==> config.mk <==
export PLATFORM = asap7
export DESIGN_NAME = data_memory_arbiter
export DESIGN_NICKNAME = d
export VERILOG_FILES = /design/src/rtl/data_memory_pkg.sv /design/src/rtl/rr_arbiter2.sv /design/src/rtl/data_memory_arbiter.sv
export SDC_FILE = /design/constraint.sdc
export NUM_CORES = 1
export LEC_CHECK = 0
export BUFFER_PORTS_ARGS = -buffer_cell BUFx2_ASAP7_75t_R
export CAP_MARGIN = 30
export CORE_ASPECT_RATIO = 1.4
export CORE_UTILIZATION = 56
export CORNER = WC
export DETAILED_ROUTE_END_ITERATION = 10
export PLACE_DENSITY = 0.86
export SYNTH_ARGS = -nofsm -noshare
export SYNTH_HDL_FRONTEND = slang
export SYNTH_SLANG_ARGS = --single-unit
==> constraint.sdc <==
# times in ps, capacitances in fF
create_clock -name clk -period 820 [get_ports clk]
set_input_delay 82 -clock clk [delete_from_list [all_inputs] [get_ports clk]]
set_output_delay 82 -clock clk [all_outputs]
set_load 3 [all_outputs]
==> src/rtl/data_memory_pkg.sv <==
// rtl/data_memory_pkg.sv - shared FSM encoding and port ids for the data memory arbiter
package data_memory_pkg;

  typedef enum logic [1:0] {
    IDLE   = 2'd0,
    ACCESS = 2'd1,
    DONE   = 2'd2
  } state_t;

  localparam logic PORT_LSU = 1'b0;
  localparam logic PORT_DBG = 1'b1;

endpackage

==> src/rtl/rr_arbiter2.sv <==
// rtl/rr_arbiter2.sv - combinational two-way round-robin picker
import data_memory_pkg::*;

module rr_arbiter2 (
  input  logic req0,
  input  logic req1,
  input  logic last_grant,
  output logic grant_valid,
  output logic grant_id
);

  always_comb begin
    grant_valid = req0 | req1;
    // On a tie the port that was not served last goes next.
    if (req0 && req1) begin
      grant_id = ~last_grant;
    end else if (req1) begin
      grant_id = PORT_DBG;
    end else begin
      grant_id = PORT_LSU;
    end
  end

endmodule

==> src/rtl/data_memory_arbiter.sv <==
// rtl/data_memory_arbiter.sv - shares the single-port data memory between the LSU and debug ports
import data_memory_pkg::*;

module data_memory_arbiter #(
  parameter int WORDSIZE = 64,
  parameter int SIZE     = 512
) (
  input  logic                clk,
  input  logic                rst_n,
  input  logic                req0,
  input  logic                req1,
  input  logic                we0,
  input  logic                we1,
  input  logic [WORDSIZE-1:0] addr0,
  input  logic [WORDSIZE-1:0] addr1,
  input  logic [WORDSIZE-1:0] wdata0,
  input  logic [WORDSIZE-1:0] wdata1,
  output logic                ack0,
  output logic                ack1,
  output logic [WORDSIZE-1:0] rdata0,
  output logic [WORDSIZE-1:0] rdata1,
  output logic                err0,
  output logic                err1,
  output logic [WORDSIZE-1:0] mem_addr,
  output logic [WORDSIZE-1:0] mem_wdata,
  output logic                mem_write_en,
  input  logic [WORDSIZE-1:0] mem_rdata
);

  state_t state;
  logic   last_grant;
  logic   lat_we;
  logic   lat_id;
  logic   grant_valid;
  logic   grant_id;
  logic   in_range;
  logic [WORDSIZE-1:0] rd_val;

  rr_arbiter2 u_rr (
    .req0        (req0),
    .req1        (req1),
    .last_grant  (last_grant),
    .grant_valid (grant_valid),
    .grant_id    (grant_id)
  );

  // mem_addr / mem_wdata are the latched request fields themselves.
  assign in_range     = (mem_addr < WORDSIZE'(SIZE));
  assign rd_val       = in_range ? mem_rdata : '0;
  assign mem_write_en = (state == ACCESS) && lat_we && in_range;

  always_ff @(posedge clk or negedge rst_n) begin
    if (!rst_n) begin
      state      <= IDLE;
      last_grant <= PORT_DBG;
      lat_we     <= 1'b0;
      lat_id     <= PORT_LSU;
      mem_addr   <= '0;
      mem_wdata  <= '0;
      ack0       <= 1'b0;
      ack1       <= 1'b0;
      rdata0     <= '0;
      rdata1     <= '0;
      err0       <= 1'b0;
      err1       <= 1'b0;
    end else begin
      ack0 <= 1'b0;
      ack1 <= 1'b0;
      case (state)
        IDLE: begin
          if (grant_valid) begin
            lat_we     <= (grant_id == PORT_DBG) ? we1 : we0;
            mem_addr   <= (grant_id == PORT_DBG) ? addr1 : addr0;
            mem_wdata  <= (grant_id == PORT_DBG) ? wdata1 : wdata0;
            lat_id     <= grant_id;
            last_grant <= grant_id;
            state      <= ACCESS;
          end
        end
        ACCESS: begin
          // Capture happens on the same edge as the write, so writes return the old word.
          if (lat_id == PORT_LSU) begin
            rdata0 <= rd_val;
            err0   <= ~in_range;
            ack0   <= 1'b1;
          end else begin
            rdata1 <= rd_val;
            err1   <= ~in_range;
            ack1   <= 1'b1;
          end
          state <= DONE;
        end
        DONE:    state <= IDLE;
        default: state <= IDLE;
      endcase
    end
  end

endmodule

==> impl_results.rst, run 1 <==
.. list-table::
   :header-rows: 1

   * - Metric
     - Value
   * - Number of library cell types mapped by synthesis
     - 22
   * - CTS hold repair buffers
     - 1
   * - Most frequent cell on the critical path
     - AND4x1_ASAP7_75t_R
   * - Max Transition Viols Final
     - 0
   * - Headroom to the max-slew limit
     - 11.0%
   * - Cell leakage power
     - 2690 nW
   * - Cells resized by post-CTS repair
     - 0
   * - Sinks on Clock Net
     - 265
   * - Number of register bits inferred by synthesis
     - 265
   * - Area contributors post-synth
     - DFFASRHQNx1_ASAP7_75t_R, AND5x1_ASAP7_75t_R, OA211x2_ASAP7_75t_R
   * - Global-route wire length before repair
     - 9250 microns
   * - Pin count of the biggest net entering global routing
     - 102
   * - Average routed wire per standard cell
     - 2.57 microns
   * - Violation count after the first detailed-routing iteration
     - 692
   * - Class of the most critical setup path
     - register to primary output
   * - Fraction of layout instances using a drive strength above 1
     - 45.0%
   * - Starting density of the core
     - 56.6%
   * - Cell at the root of the clock tree
     - BUFx8_ASAP7_75t_R
   * - Remaining DRCs
     - 0
   * - Tcrit/Tclk final
     - 83.6%
   * - Height of the chip
     - 25.1 microns
   * - Number of nets with antenna violations after routing
     - 0
   * - Vias in the first global route
     - 16800
   * - Power Density
     - 4650 nW/um^2
   * - Longest individual stage delay on the worst path
     - 132 ps
   * - Horiz. Die Dim
     - 18.5 microns
   * - Final worst clock skew
     - 12.3 ps
   * - Ordered list of cells on the worst path
     - AND4x1, AND5x1, AND4x2, AND4x1, BUFx2
   * - Count of input and output buffers
     - 586
   * - Post-synthesis cell type with the largest combined area
     - DFFASRHQNx1_ASAP7_75t_R
   * - Sequential-to-total area share from yosys stat
     - 47.0%
   * - Clock tree buffer depth
     - 3
   * - Worst-skew pair later-pin latency
     - 120 ps
   * - Worst slew pin tran
     - 285 ps
   * - Fraction of post-synthesis cell area in the top cell type by area
     - 47.0%
   * - Cell type group with the largest total delay on the critical path
     - simple AND/OR/NAND/NOR gates
   * - Number of iterations in the first detailed-routing pass
     - 4
   * - Std cell rows
     - 85
   * - Total track usage
     - 15.4%
   * - CTS tree
     - done
   * - Shortest period the worst path allows
     - 685 ps
   * - Reg-to-reg critical path endpoint
     - rdata1[14]
   * - Unrepaired setup endpoints after global routing
     - no
   * - Vias per Instance
     - 7.67
   * - Max Cap Violations
     - 0
   * - Data arrival time of the critical path
     - 603 ps
   * - Launch point of the worst reg-to-reg path
     - mem_addr[22]
   * - Bufs and invs on worst path
     - 1
   * - Count of mapped cells out of synthesis
     - 1506
   * - Largest fanout on the critical path
     - 34
   * - Crit path required time
     - 738 ps
   * - Max H-tree Level
     - 1
   * - Routability congestion estimate
     - 0.650
   * - End-of-flow core utilization
     - 70.9%
   * - Post-CTS setup buffer count
     - 0
   * - Cell depth of the worst flop-to-flop path
     - 5
   * - Result of the run
     - complete, no violations
   * - CTS clk-pin slew, worst paths
     - 25 ps
   * - Number of warnings issued by yosys
     - 1
   * - Boundary Pins
     - 587
   * - Endpoint class of the critical path
     - primary output
   * - Total number of vias
     - 18500
   * - Net count of the finished layout
     - 2563
   * - Post-synthesis to final-layout area growth
     - 25.4%
   * - Area of the mapped netlist
     - 214 sq um
   * - Die Footprint
     - 465 sq um
   * - HPWL Detailed
     - 4680 microns
   * - Final setup violation count
     - 0
   * - Inserted Clock Buffers
     - 15
   * - Slowest CP cell
     - AND4x2_ASAP7_75t_R
   * - Total wire length
     - 6220 microns
   * - Sum of negative setup slack
     - 0 ps
   * - Sum of internal, switching and leakage power
     - 1.25 mW
   * - Remaining global-route overflow
     - 0
   * - Fmax
     - 1460 MHz
   * - Final Hold Viols
     - 0
   * - Maximum VDD drop
     - 0.00271 V
   * - Post-synthesis average cell area
     - 0.142 sq um
   * - Kind of launch point of the worst setup path
     - register
   * - Core area
     - 378 sq um
   * - Slack of the worst reg-to-reg path
     - 226 ps
   * - Antenna diode instance count
     - 0
   * - Min-Delay Path Class
     - input pin to async pin
-- worst register-to-register path, stage by stage, from the launching register on --
cell and delay, ps:
DFFASRHQNx1_ASAP7_75t_R 101, AND4x1_ASAP7_75t_R 55, AND5x2_ASAP7_75t_R 150, BUFx5_ASAP7_75t_R 126, AND5x1_ASAP7_75t_R 91, AO22x2_ASAP7_75t_R 34
-- stage by stage --
stage	instance area, sq um	setup WS, ps	hold WS (ps)	std cells
after floorplan	225	372	39.2	1770
after CTS	268	138	14.5	2415
after global routing	268	118	7.52	2415
after detailed placement	262	253	87.8	2389
after global placement	262	269	83.3	2389
final	268	135	10.1	2415
-- placed cells by master (no fill, tap or decap), drive strengths merged, types with 4 or more instances in the layout --
cell type | Yosys | layout
OA21 | 129 | 129
OA211 | 130 | 130
AND3 | 4 | 4
DFFASRHQN | 265 | 265
BUF | 169 | 638
NAND2 | 129 | 129
AND5 | 134 | 134
AO22 | 128 | 128
AO21 | 131 | 131
AND4 | 12 | 12
TIEHI | 1 | 265
INV | 267 | 273
-- cell usage after synthesis --
cell                     count
AOI21x1_ASAP7_75t_R          1
AND5x2_ASAP7_75t_R           3
AND4x1_ASAP7_75t_R          11
NAND2x1_ASAP7_75t_R        129
BUFx6f_ASAP7_75t_R          13
AO22x2_ASAP7_75t_R          98
BUFx4f_ASAP7_75t_R           1
AND4x2_ASAP7_75t_R           1
AND5x1_ASAP7_75t_R         131
AND3x1_ASAP7_75t_R           4
DFFASRHQNx1_ASAP7_75t_R    265
INVx1_ASAP7_75t_R          267
OA211x2_ASAP7_75t_R        130
OA21x2_ASAP7_75t_R         129
TIEHIx1_ASAP7_75t_R          1
OAI21x1_ASAP7_75t_R          2
AO21x1_ASAP7_75t_R         131
AO22x1_ASAP7_75t_R          30
BUFx2_ASAP7_75t_R          127
BUFx3_ASAP7_75t_R           28
AOI22x1_ASAP7_75t_R          2
AND2x2_ASAP7_75t_R           2
-- final cells by class --
| cell class | instances | area [sq um] |
|---|---|---|
| Clock buffer | 19 | 5.03 |
| Clock inverter | 6 | 0.554 |
| Fill cell | 1894 | 110 |
| Inverter | 267 | 11.8 |
| Multi-Input combinational cell | 804 | 87.9 |
| Sequential cell | 265 | 100 |
| Tap cell | 170 | 4.96 |
| Tie cell | 265 | 11.6 |
| Timing Repair Buffer | 619 | 45.9 |
-- power by group --
part | total, mW | internal [mW] | switching, mW
clock network | 0.207 | 0.103 | 0.103
registers | 0.431 | 0.360 | 0.0700
logic | 0.609 | 0.263 | 0.344
-- worst max path at each step --
stage | start | to | slack [ps] | cells past startpoint
after floorplan | mem_addr[49] | mem_write_en | 372 | 5
after global placement | mem_addr[29] | rdata1[10] | 269 | 5
after detailed placement | mem_addr[10] | rdata1[61] | 253 | 5
after CTS | mem_addr[47] | mem_write_en | 138 | 5
after global routing | mem_addr[47] | mem_write_en | 118 | 5
final | mem_addr[47] | mem_write_en | 135 | 5
-- flip-flops by register name, indices dropped and copies added (netlist names) --
signal	count
mem_wdata	64
lat_we	1
rdata1	64
err0	1
ack1	1
err1	1
last_grant	1
ack0	1
state	2
lat_id	1
mem_addr	64
rdata0	64
-- cells by family after synthesis --
| group | count (synthesis) | share of synthesized area [%] |
|---|---|---|
| other | 1 | 0.0205 |
| buffers and inverters | 436 | 11.9 |
| and+or+nand+nor | 281 | 13.7 |
| DFF | 265 | 47.0 |
| AOI/OAI and AO/OA | 523 | 27.4 |
-- per-layer routing --
metal  vias to the layer above  track usage (%)  wire (microns)
M3                        2018             29.6            2920
M1                        6497                -               -
M6                           2                0               3
M4                         326             8.69            1180
M7                           -           0.0835               3
M2                        9658             32.6            1750
M5                          10             5.66             362
Power figures use the tool's default switching activity.
==> run 2, diff against run 1 <==
CORE_UTILIZATION = 47   (was 56)
PLACE_DENSITY = 0.77   (was 0.86)
clock period = 570 ps   (was 820 ps; I/O delays follow)
==> run 2 against run 1 <==
Clock-buffer cell count unchanged. Utilization decreased by 8.0 points. Largest power group unchanged. Die area up 17%. Global-route usage decreased by 1.3 points. Critical path depth unchanged. Hold slack got worse by 2.1 ps. Via count up 5.9%.
==> impl_results.rst, run 2 (synthesis gave the netlist of run 1 again) <==
.. list-table::
   :header-rows: 1

   * - Metric
     - Value
   * - Routability congestion estimate
     - 0.621
   * - Length of routed wiring on M2
     - 2010 microns
   * - Headroom to the max-slew limit
     - 17.3%
   * - Final setup violation count
     - 0
   * - Vias per Instance
     - 7.45
   * - Maximum VDD drop
     - 0.00294 V
   * - Vias in the first global route
     - 17600
   * - Count of input and output buffers
     - 586
   * - Violation count after the first detailed-routing iteration
     - 585
   * - Max Cap Violations
     - 0
   * - Switching power share of the total
     - 41.3%
   * - Data arrival time of the critical path
     - 490 ps
   * - Cell depth of the worst flop-to-flop path
     - 6
   * - Power Density
     - 6410 nW/um^2
   * - Height of the chip
     - 27.2 microns
   * - Kind of launch point of the worst setup path
     - register
   * - Tcrit/Tclk final
     - 95.9%
   * - Total track usage
     - 14.2%
   * - Relative contribution of the clock network to total power
     - 16.7%
   * - Net count of the finished layout
     - 2762
   * - Endpoint class of the critical path
     - primary output
   * - Net switching power
     - 0.752 mW
   * - Final instance count without filler cells
     - 2631
   * - CTS tree
     - done
   * - Leading cell types in the layout, fill and taps excluded
     - BUFx2_ASAP7_75t_R, DFFASRHQNx1_ASAP7_75t_R, TIEHIx1_ASAP7_75t_R
   * - Remaining global-route overflow
     - 0
   * - Internal Power
     - 1.07 mW
   * - Final worst clock skew
     - 14.9 ps
   * - Unrepaired setup endpoints after global routing
     - no
   * - M3 Wirelength
     - 3070 microns
   * - Number of nets with antenna violations after routing
     - 0
   * - Crit path required time
     - 513 ps
   * - Inserted Clock Buffers
     - 15
   * - Die Footprint
     - 545 sq um
   * - Post-route standard cell area excluding fillers
     - 284 sq um
   * - Min-Delay Path Class
     - input pin to register
   * - Fmax
     - 1830 MHz
   * - Storage cell area
     - 100 sq um
   * - Shortest period the worst path allows
     - 547 ps
   * - Hold Path Depth
     - 3
   * - Boundary Pins
     - 587
   * - Pin count of the biggest net entering global routing
     - 87
   * - Cell leakage power
     - 2900 nW
   * - Max H-tree Level
     - 1
   * - HPWL Detailed
     - 4850 microns
   * - Starting density of the core
     - 47.3%
   * - Number of instances in the placed design
     - 2415
   * - Most frequent standard cell in the layout excluding fill and tap cells
     - BUFx2_ASAP7_75t_R
   * - Result of the run
     - complete, no violations
   * - M4 routed WL
     - 1230 microns
   * - Post-synthesis to final-layout area growth
     - 32.9%
   * - Sum of negative setup slack
     - 0 ps
   * - Largest fanout on the critical path
     - 37
   * - Total number of vias
     - 19600
   * - Sinks on Clock Net
     - 265
   * - Core area
     - 452 sq um
   * - Average routed wire per standard cell
     - 2.53 microns
   * - Final Hold Viols
     - 0
   * - Max Transition Viols Final
     - 0
   * - Fraction of power consumed by sequential logic
     - 34.1%
   * - Total wire length
     - 6650 microns
   * - Total cell area at the placement stage
     - 264 sq um
   * - Remaining DRCs
     - 0
   * - Global-route wire length before repair
     - 9850 microns
   * - Area of the multi-input gates
     - 87.9 sq um
   * - Horiz. Die Dim
     - 20.0 microns
   * - Antenna diode instance count
     - 0
   * - Number of filler instances in the final layout
     - 2228
   * - Cell at the root of the clock tree
     - BUFx8_ASAP7_75t_R
   * - Highest metal layer with signal wires
     - M6
   * - End-of-flow core utilization
     - 62.9%
   * - Std cell rows
     - 93
   * - Fraction of layout instances using a drive strength above 1
     - 49.5%
   * - CTS clk-pin slew, worst paths
     - 25 ps
   * - Clock tree buffer depth
     - 3
   * - Number of iterations in the first detailed-routing pass
     - 4
   * - Worst slew pin tran
     - 265 ps
   * - Class of the most critical setup path
     - register to primary output
   * - Combinational share of power
     - 49.2%
   * - Worst-skew pair later-pin latency
     - 124 ps
[run 2: final cells by class]
type	count	share of cell area (%)
flip-flops and latches	265	35.4
multi-input cells	804	30.9
repair buffers	818	21.4
inverters	267	4.15
tie cells	265	4.08
well taps	186	1.91
clock buffers	19	1.79
clock inverters	7	0.334
[run 2: per-stage QoR]
step,hold slack (ps),setup slack [ps],total power [mW]
after floorplan,14.2,147,1.27
after global placement,83.5,86.6,1.48
after detailed placement,84.6,84.2,1.49
after CTS,0.204,7.57,1.82
after global routing,0.202,1.65,1.88
final,8.03,23.3,1.82
[run 2: repair_timing]
action,CTS,global route
endpoints found under the hold margin,312,7
setup buffers,1,1
hold buffers,181,7
pin swaps,1,0
endpoints found under the setup margin,1,1
[run 2: metal layers]
layer,track usage [%],vias up
M5,4.16,8
M6,0,0
M4,7.04,295
M3,27.4,2057
M2,31.6,10300
M1,-,6896
M7,0,-
[run 2: power groups by stage]
stage,sequential (mW),combinational (mW),clock [mW]
3_5_place_dp,0.625,0.870,0
2_1_floorplan,0.608,0.658,0
6_report,0.620,0.895,0.304
5_1_grt,0.627,0.931,0.320
4_1_cts,0.619,0.889,0.307
3_3_place_gp,0.623,0.862,0
[run 2: worst max-delay path, stage by stage, from the launching register on]
cell and delay (ps):
DFFASRHQNx1_ASAP7_75t_R 102, AND4x1_ASAP7_75t_R 58, AND5x2_ASAP7_75t_R 58, BUFx6f_ASAP7_75t_R 47
AND4x1_ASAP7_75t_R 54, BUFx2_ASAP7_75t_R 39
[run 2: path summary, 6_finish.rpt]
check | startpoint | to | slack [ps]
setup / recovery | mem_addr[9] | mem_write_en | 23
hold / removal | addr0[48] | mem_addr[48] | 8
setup reg to reg | mem_addr[9] | rdata0[60] | 52
hold reg to reg | err1 | err1 | 86
max in group asynchronous | rst_n | mem_wdata[1] | 433
min in group asynchronous | rst_n | last_grant | 35
==> run 3, diff against run 2 <==
SYNTH_HIERARCHICAL = 1   (was default)
SYNTH_MINIMUM_KEEP_SIZE = 0   (was default)
==> run 3 against run 2 <==
Synthesized cell count down 1.9%. Die area down 2.5%. Critical path depth unchanged. Sequential power about the same. Maximum frequency down 0.43%. Utilization up 4.0 points. Total power down 0.66%. Largest cell class unchanged.
==> impl_results.rst, run 3 <==
.. list-table::
   :header-rows: 1

   * - Metric
     - Value
   * - Boundary Pins
     - 587
   * - Most frequent standard cell in the layout excluding fill and tap cells
     - BUFx2_ASAP7_75t_R
   * - CTS tree
     - done
   * - Post-synthesis average cell area
     - 0.141 sq um
   * - Total number of vias
     - 19400
   * - Number of library cell types mapped by synthesis
     - 23
   * - Data arrival time of the critical path
     - 492 ps
   * - Async S/R FF share, synth
     - 100%
   * - Number of register bits inferred by synthesis
     - 265
   * - Sequential-to-total area share from yosys stat
     - 48.3%
   * - Total wire length
     - 6530 microns
   * - Post-synthesis cell type with the largest combined area
     - DFFASRHQNx1_ASAP7_75t_R
   * - Average routed wire per standard cell
     - 2.35 microns
   * - Leading cell types in the layout, fill and taps excluded
     - BUFx2_ASAP7_75t_R, INVx1_ASAP7_75t_R, DFFASRHQNx1_ASAP7_75t_R, TIEHIx1_ASAP7_75t_R, AND5x1_ASAP7_75t_R
   * - Slowest CP cell
     - DFFASRHQNx1_ASAP7_75t_R
   * - Vias in the first global route
     - 18000
   * - Clock tree buffer depth
     - 3
   * - Crit path required time
     - 513 ps
   * - Cell type group with the largest total delay on the critical path
     - simple AND/OR/NAND/NOR gates
   * - Remaining global-route overflow
     - 0
   * - Cell leakage power
     - 2990 nW
   * - Post-route standard cell area excluding fillers
     - 291 sq um
   * - Post-synthesis to final-layout area growth
     - 40.0%
   * - Count leader, synth
     - INVx1_ASAP7_75t_R
   * - Longest individual stage delay on the worst path
     - 92 ps
   * - Cell at the root of the clock tree
     - BUFx8_ASAP7_75t_R
   * - Violation count after the first detailed-routing iteration
     - 580
   * - Height of the chip
     - 26.9 microns
   * - Antenna diode instance count
     - 0
   * - Net count of the finished layout
     - 2911
   * - Count of mapped cells out of synthesis
     - 1477
   * - Starting density of the core
     - 47.8%
   * - Ordered list of cells on the worst path
     - AND4x1, AND5x1, AND4x2, AND4x1, BUFx3
   * - Post-synth top flop
     - DFFASRHQNx1_ASAP7_75t_R
   * - Max Transition Viols Final
     - 0
   * - Worst hold-check slack
     - 3.05 ps
   * - Largest fanout on the critical path
     - 5
   * - Final Hold Viols
     - 0
   * - Routability congestion estimate
     - 0.584
   * - Headroom to the max-slew limit
     - 9.21%
   * - Kind of launch point of the worst setup path
     - register
   * - Total track usage
     - 14.3%
   * - Area contributors post-synth
     - DFFASRHQNx1_ASAP7_75t_R, INVx1_ASAP7_75t_R, AND5x1_ASAP7_75t_R
   * - Core area
     - 435 sq um
   * - Power Density
     - 6210 nW/um^2
   * - Horiz. Die Dim
     - 19.8 microns
   * - Sinks on Clock Net
     - 265
   * - Unrepaired setup endpoints after global routing
     - yes
   * - Number of iterations in the first detailed-routing pass
     - 4
   * - Inserted Clock Buffers
     - 15
   * - Total cell area at the placement stage
     - 260 sq um
   * - Final worst clock skew
     - 10.3 ps
   * - Max Cap Violations
     - 0
   * - Maximum VDD drop
     - 0.00370 V
   * - Pin count of the biggest net entering global routing
     - 89
   * - Min-Delay Path Class
     - input pin to register
   * - Count of input and output buffers
     - 586
   * - CTS clk-pin slew, worst paths
     - 26 ps
   * - Area of the mapped netlist
     - 208 sq um
   * - Worst-skew pair later-pin latency
     - 119 ps
   * - Fraction of post-synthesis cell area in the top cell type by area
     - 48.3%
   * - Max H-tree Level
     - 1
   * - Class of the most critical setup path
     - register to primary output
   * - Number of warnings issued by yosys
     - 33
   * - Vias per Instance
     - 6.98
   * - Most frequent cell on the critical path
     - AND4x1_ASAP7_75t_R
   * - Synth top cells by count
     - INVx1_ASAP7_75t_R, DFFASRHQNx1_ASAP7_75t_R, AND5x1_ASAP7_75t_R
   * - Worst slew pin tran
     - 291 ps
   * - Fraction of layout instances using a drive strength above 1
     - 47.4%
   * - Tcrit/Tclk final
     - 96.3%
   * - Shortest period the worst path allows
     - 549 ps
   * - Number of nets with antenna violations after routing
     - 0
   * - Std cell rows
     - 91
   * - Endpoint class of the critical path
     - primary output
   * - Final setup violation count
     - 0
   * - Fmax
     - 1820 MHz
   * - Result of the run
     - complete, no violations
   * - Global-route wire length before repair
     - 9740 microns
   * - Bufs and invs on worst path
     - 1
   * - Remaining DRCs
     - 0
   * - Die Footprint
     - 532 sq um
   * - HPWL Detailed
     - 4720 microns
[run 3: final timing paths]
path	startpoint	endpoint	slack (ps)	depth (start not counted)
hold / removal	addr1[58]	mem_addr[58]	3	4
setup / recovery	mem_addr[39]	mem_write_en	21	5
setup reg to reg	mem_addr[22]	rdata1[17]	28	5
min in group asynchronous	rst_n	last_grant	39	5
max in group asynchronous	rst_n	rdata0[48]	438	5
hold reg to reg	mem_wdata[25]	mem_wdata[25]	84	1
[run 3: kinds of logic (layout without fill, tap and decap cells)]
group	Yosys count	after routing	share of synthesized area [%]
and+or+nand+nor	282	284	14.1
buffers and inverters	538	1387	14.0
AOI/OAI and AO/OA	391	391	23.6
DFF	265	265	48.3
other	1	265	0.0210
[run 3: worst min-delay path: stages]
cell	delay, ps
BUFx2_ASAP7_75t_R	26
NAND2x1_ASAP7_75t_R	13
OA211x2_ASAP7_75t_R	36
AOI21x1_ASAP7_75t_R	13
[run 3: report_power, final]
part           total [mW]  leakage, nW  switching [mW]  internal [mW]
registers           0.623          585           0.104          0.518
logic               0.884         2290           0.505          0.377
clock network       0.301          119           0.150          0.151
[run 3: layer usage]
layer	track usage, %	up-vias	wire, microns
M5	3.56	4	255
M1	-	6936	-
M7	0	-	0
M3	27.6	1941	3030
M6	0	0	0
M2	30.8	10200	1950
M4	8.93	264	1290
[run 3: area by class of cell]
class	count	area, sq um
sequential	265	100
inverter	397	17.5
clock inverter	5	0.758
tie	265	11.6
fill	1968	144
tap	182	5.31
timing repair buffer	966	71.7
multi-input combinational	675	78.6
clock buffer	19	5.06
[run 3: through the flow]
step	power (mW)	TNS [ps]	cells	utilization [%]	setup slack [ps]
6_report	1.81	0	2774	66.9	21.0
5_1_grt	1.87	-1.86	2774	66.9	-1.86
4_1_cts	1.79	0	2757	66.6	2.20
3_5_place_dp	1.39	0	2409	59.8	80.8
3_3_place_gp	1.38	0	2409	59.8	87.8
2_1_floorplan	1.15	0	1741	-	145
[run 3: what timing repair did]
item	4_1_cts	5_1_grt
pin swaps	2	3
hold buffers	314	4
setup buffers	10	12
cloned	1	1
endpoints found under the setup margin	1	1
hold endpoints to repair	328	4
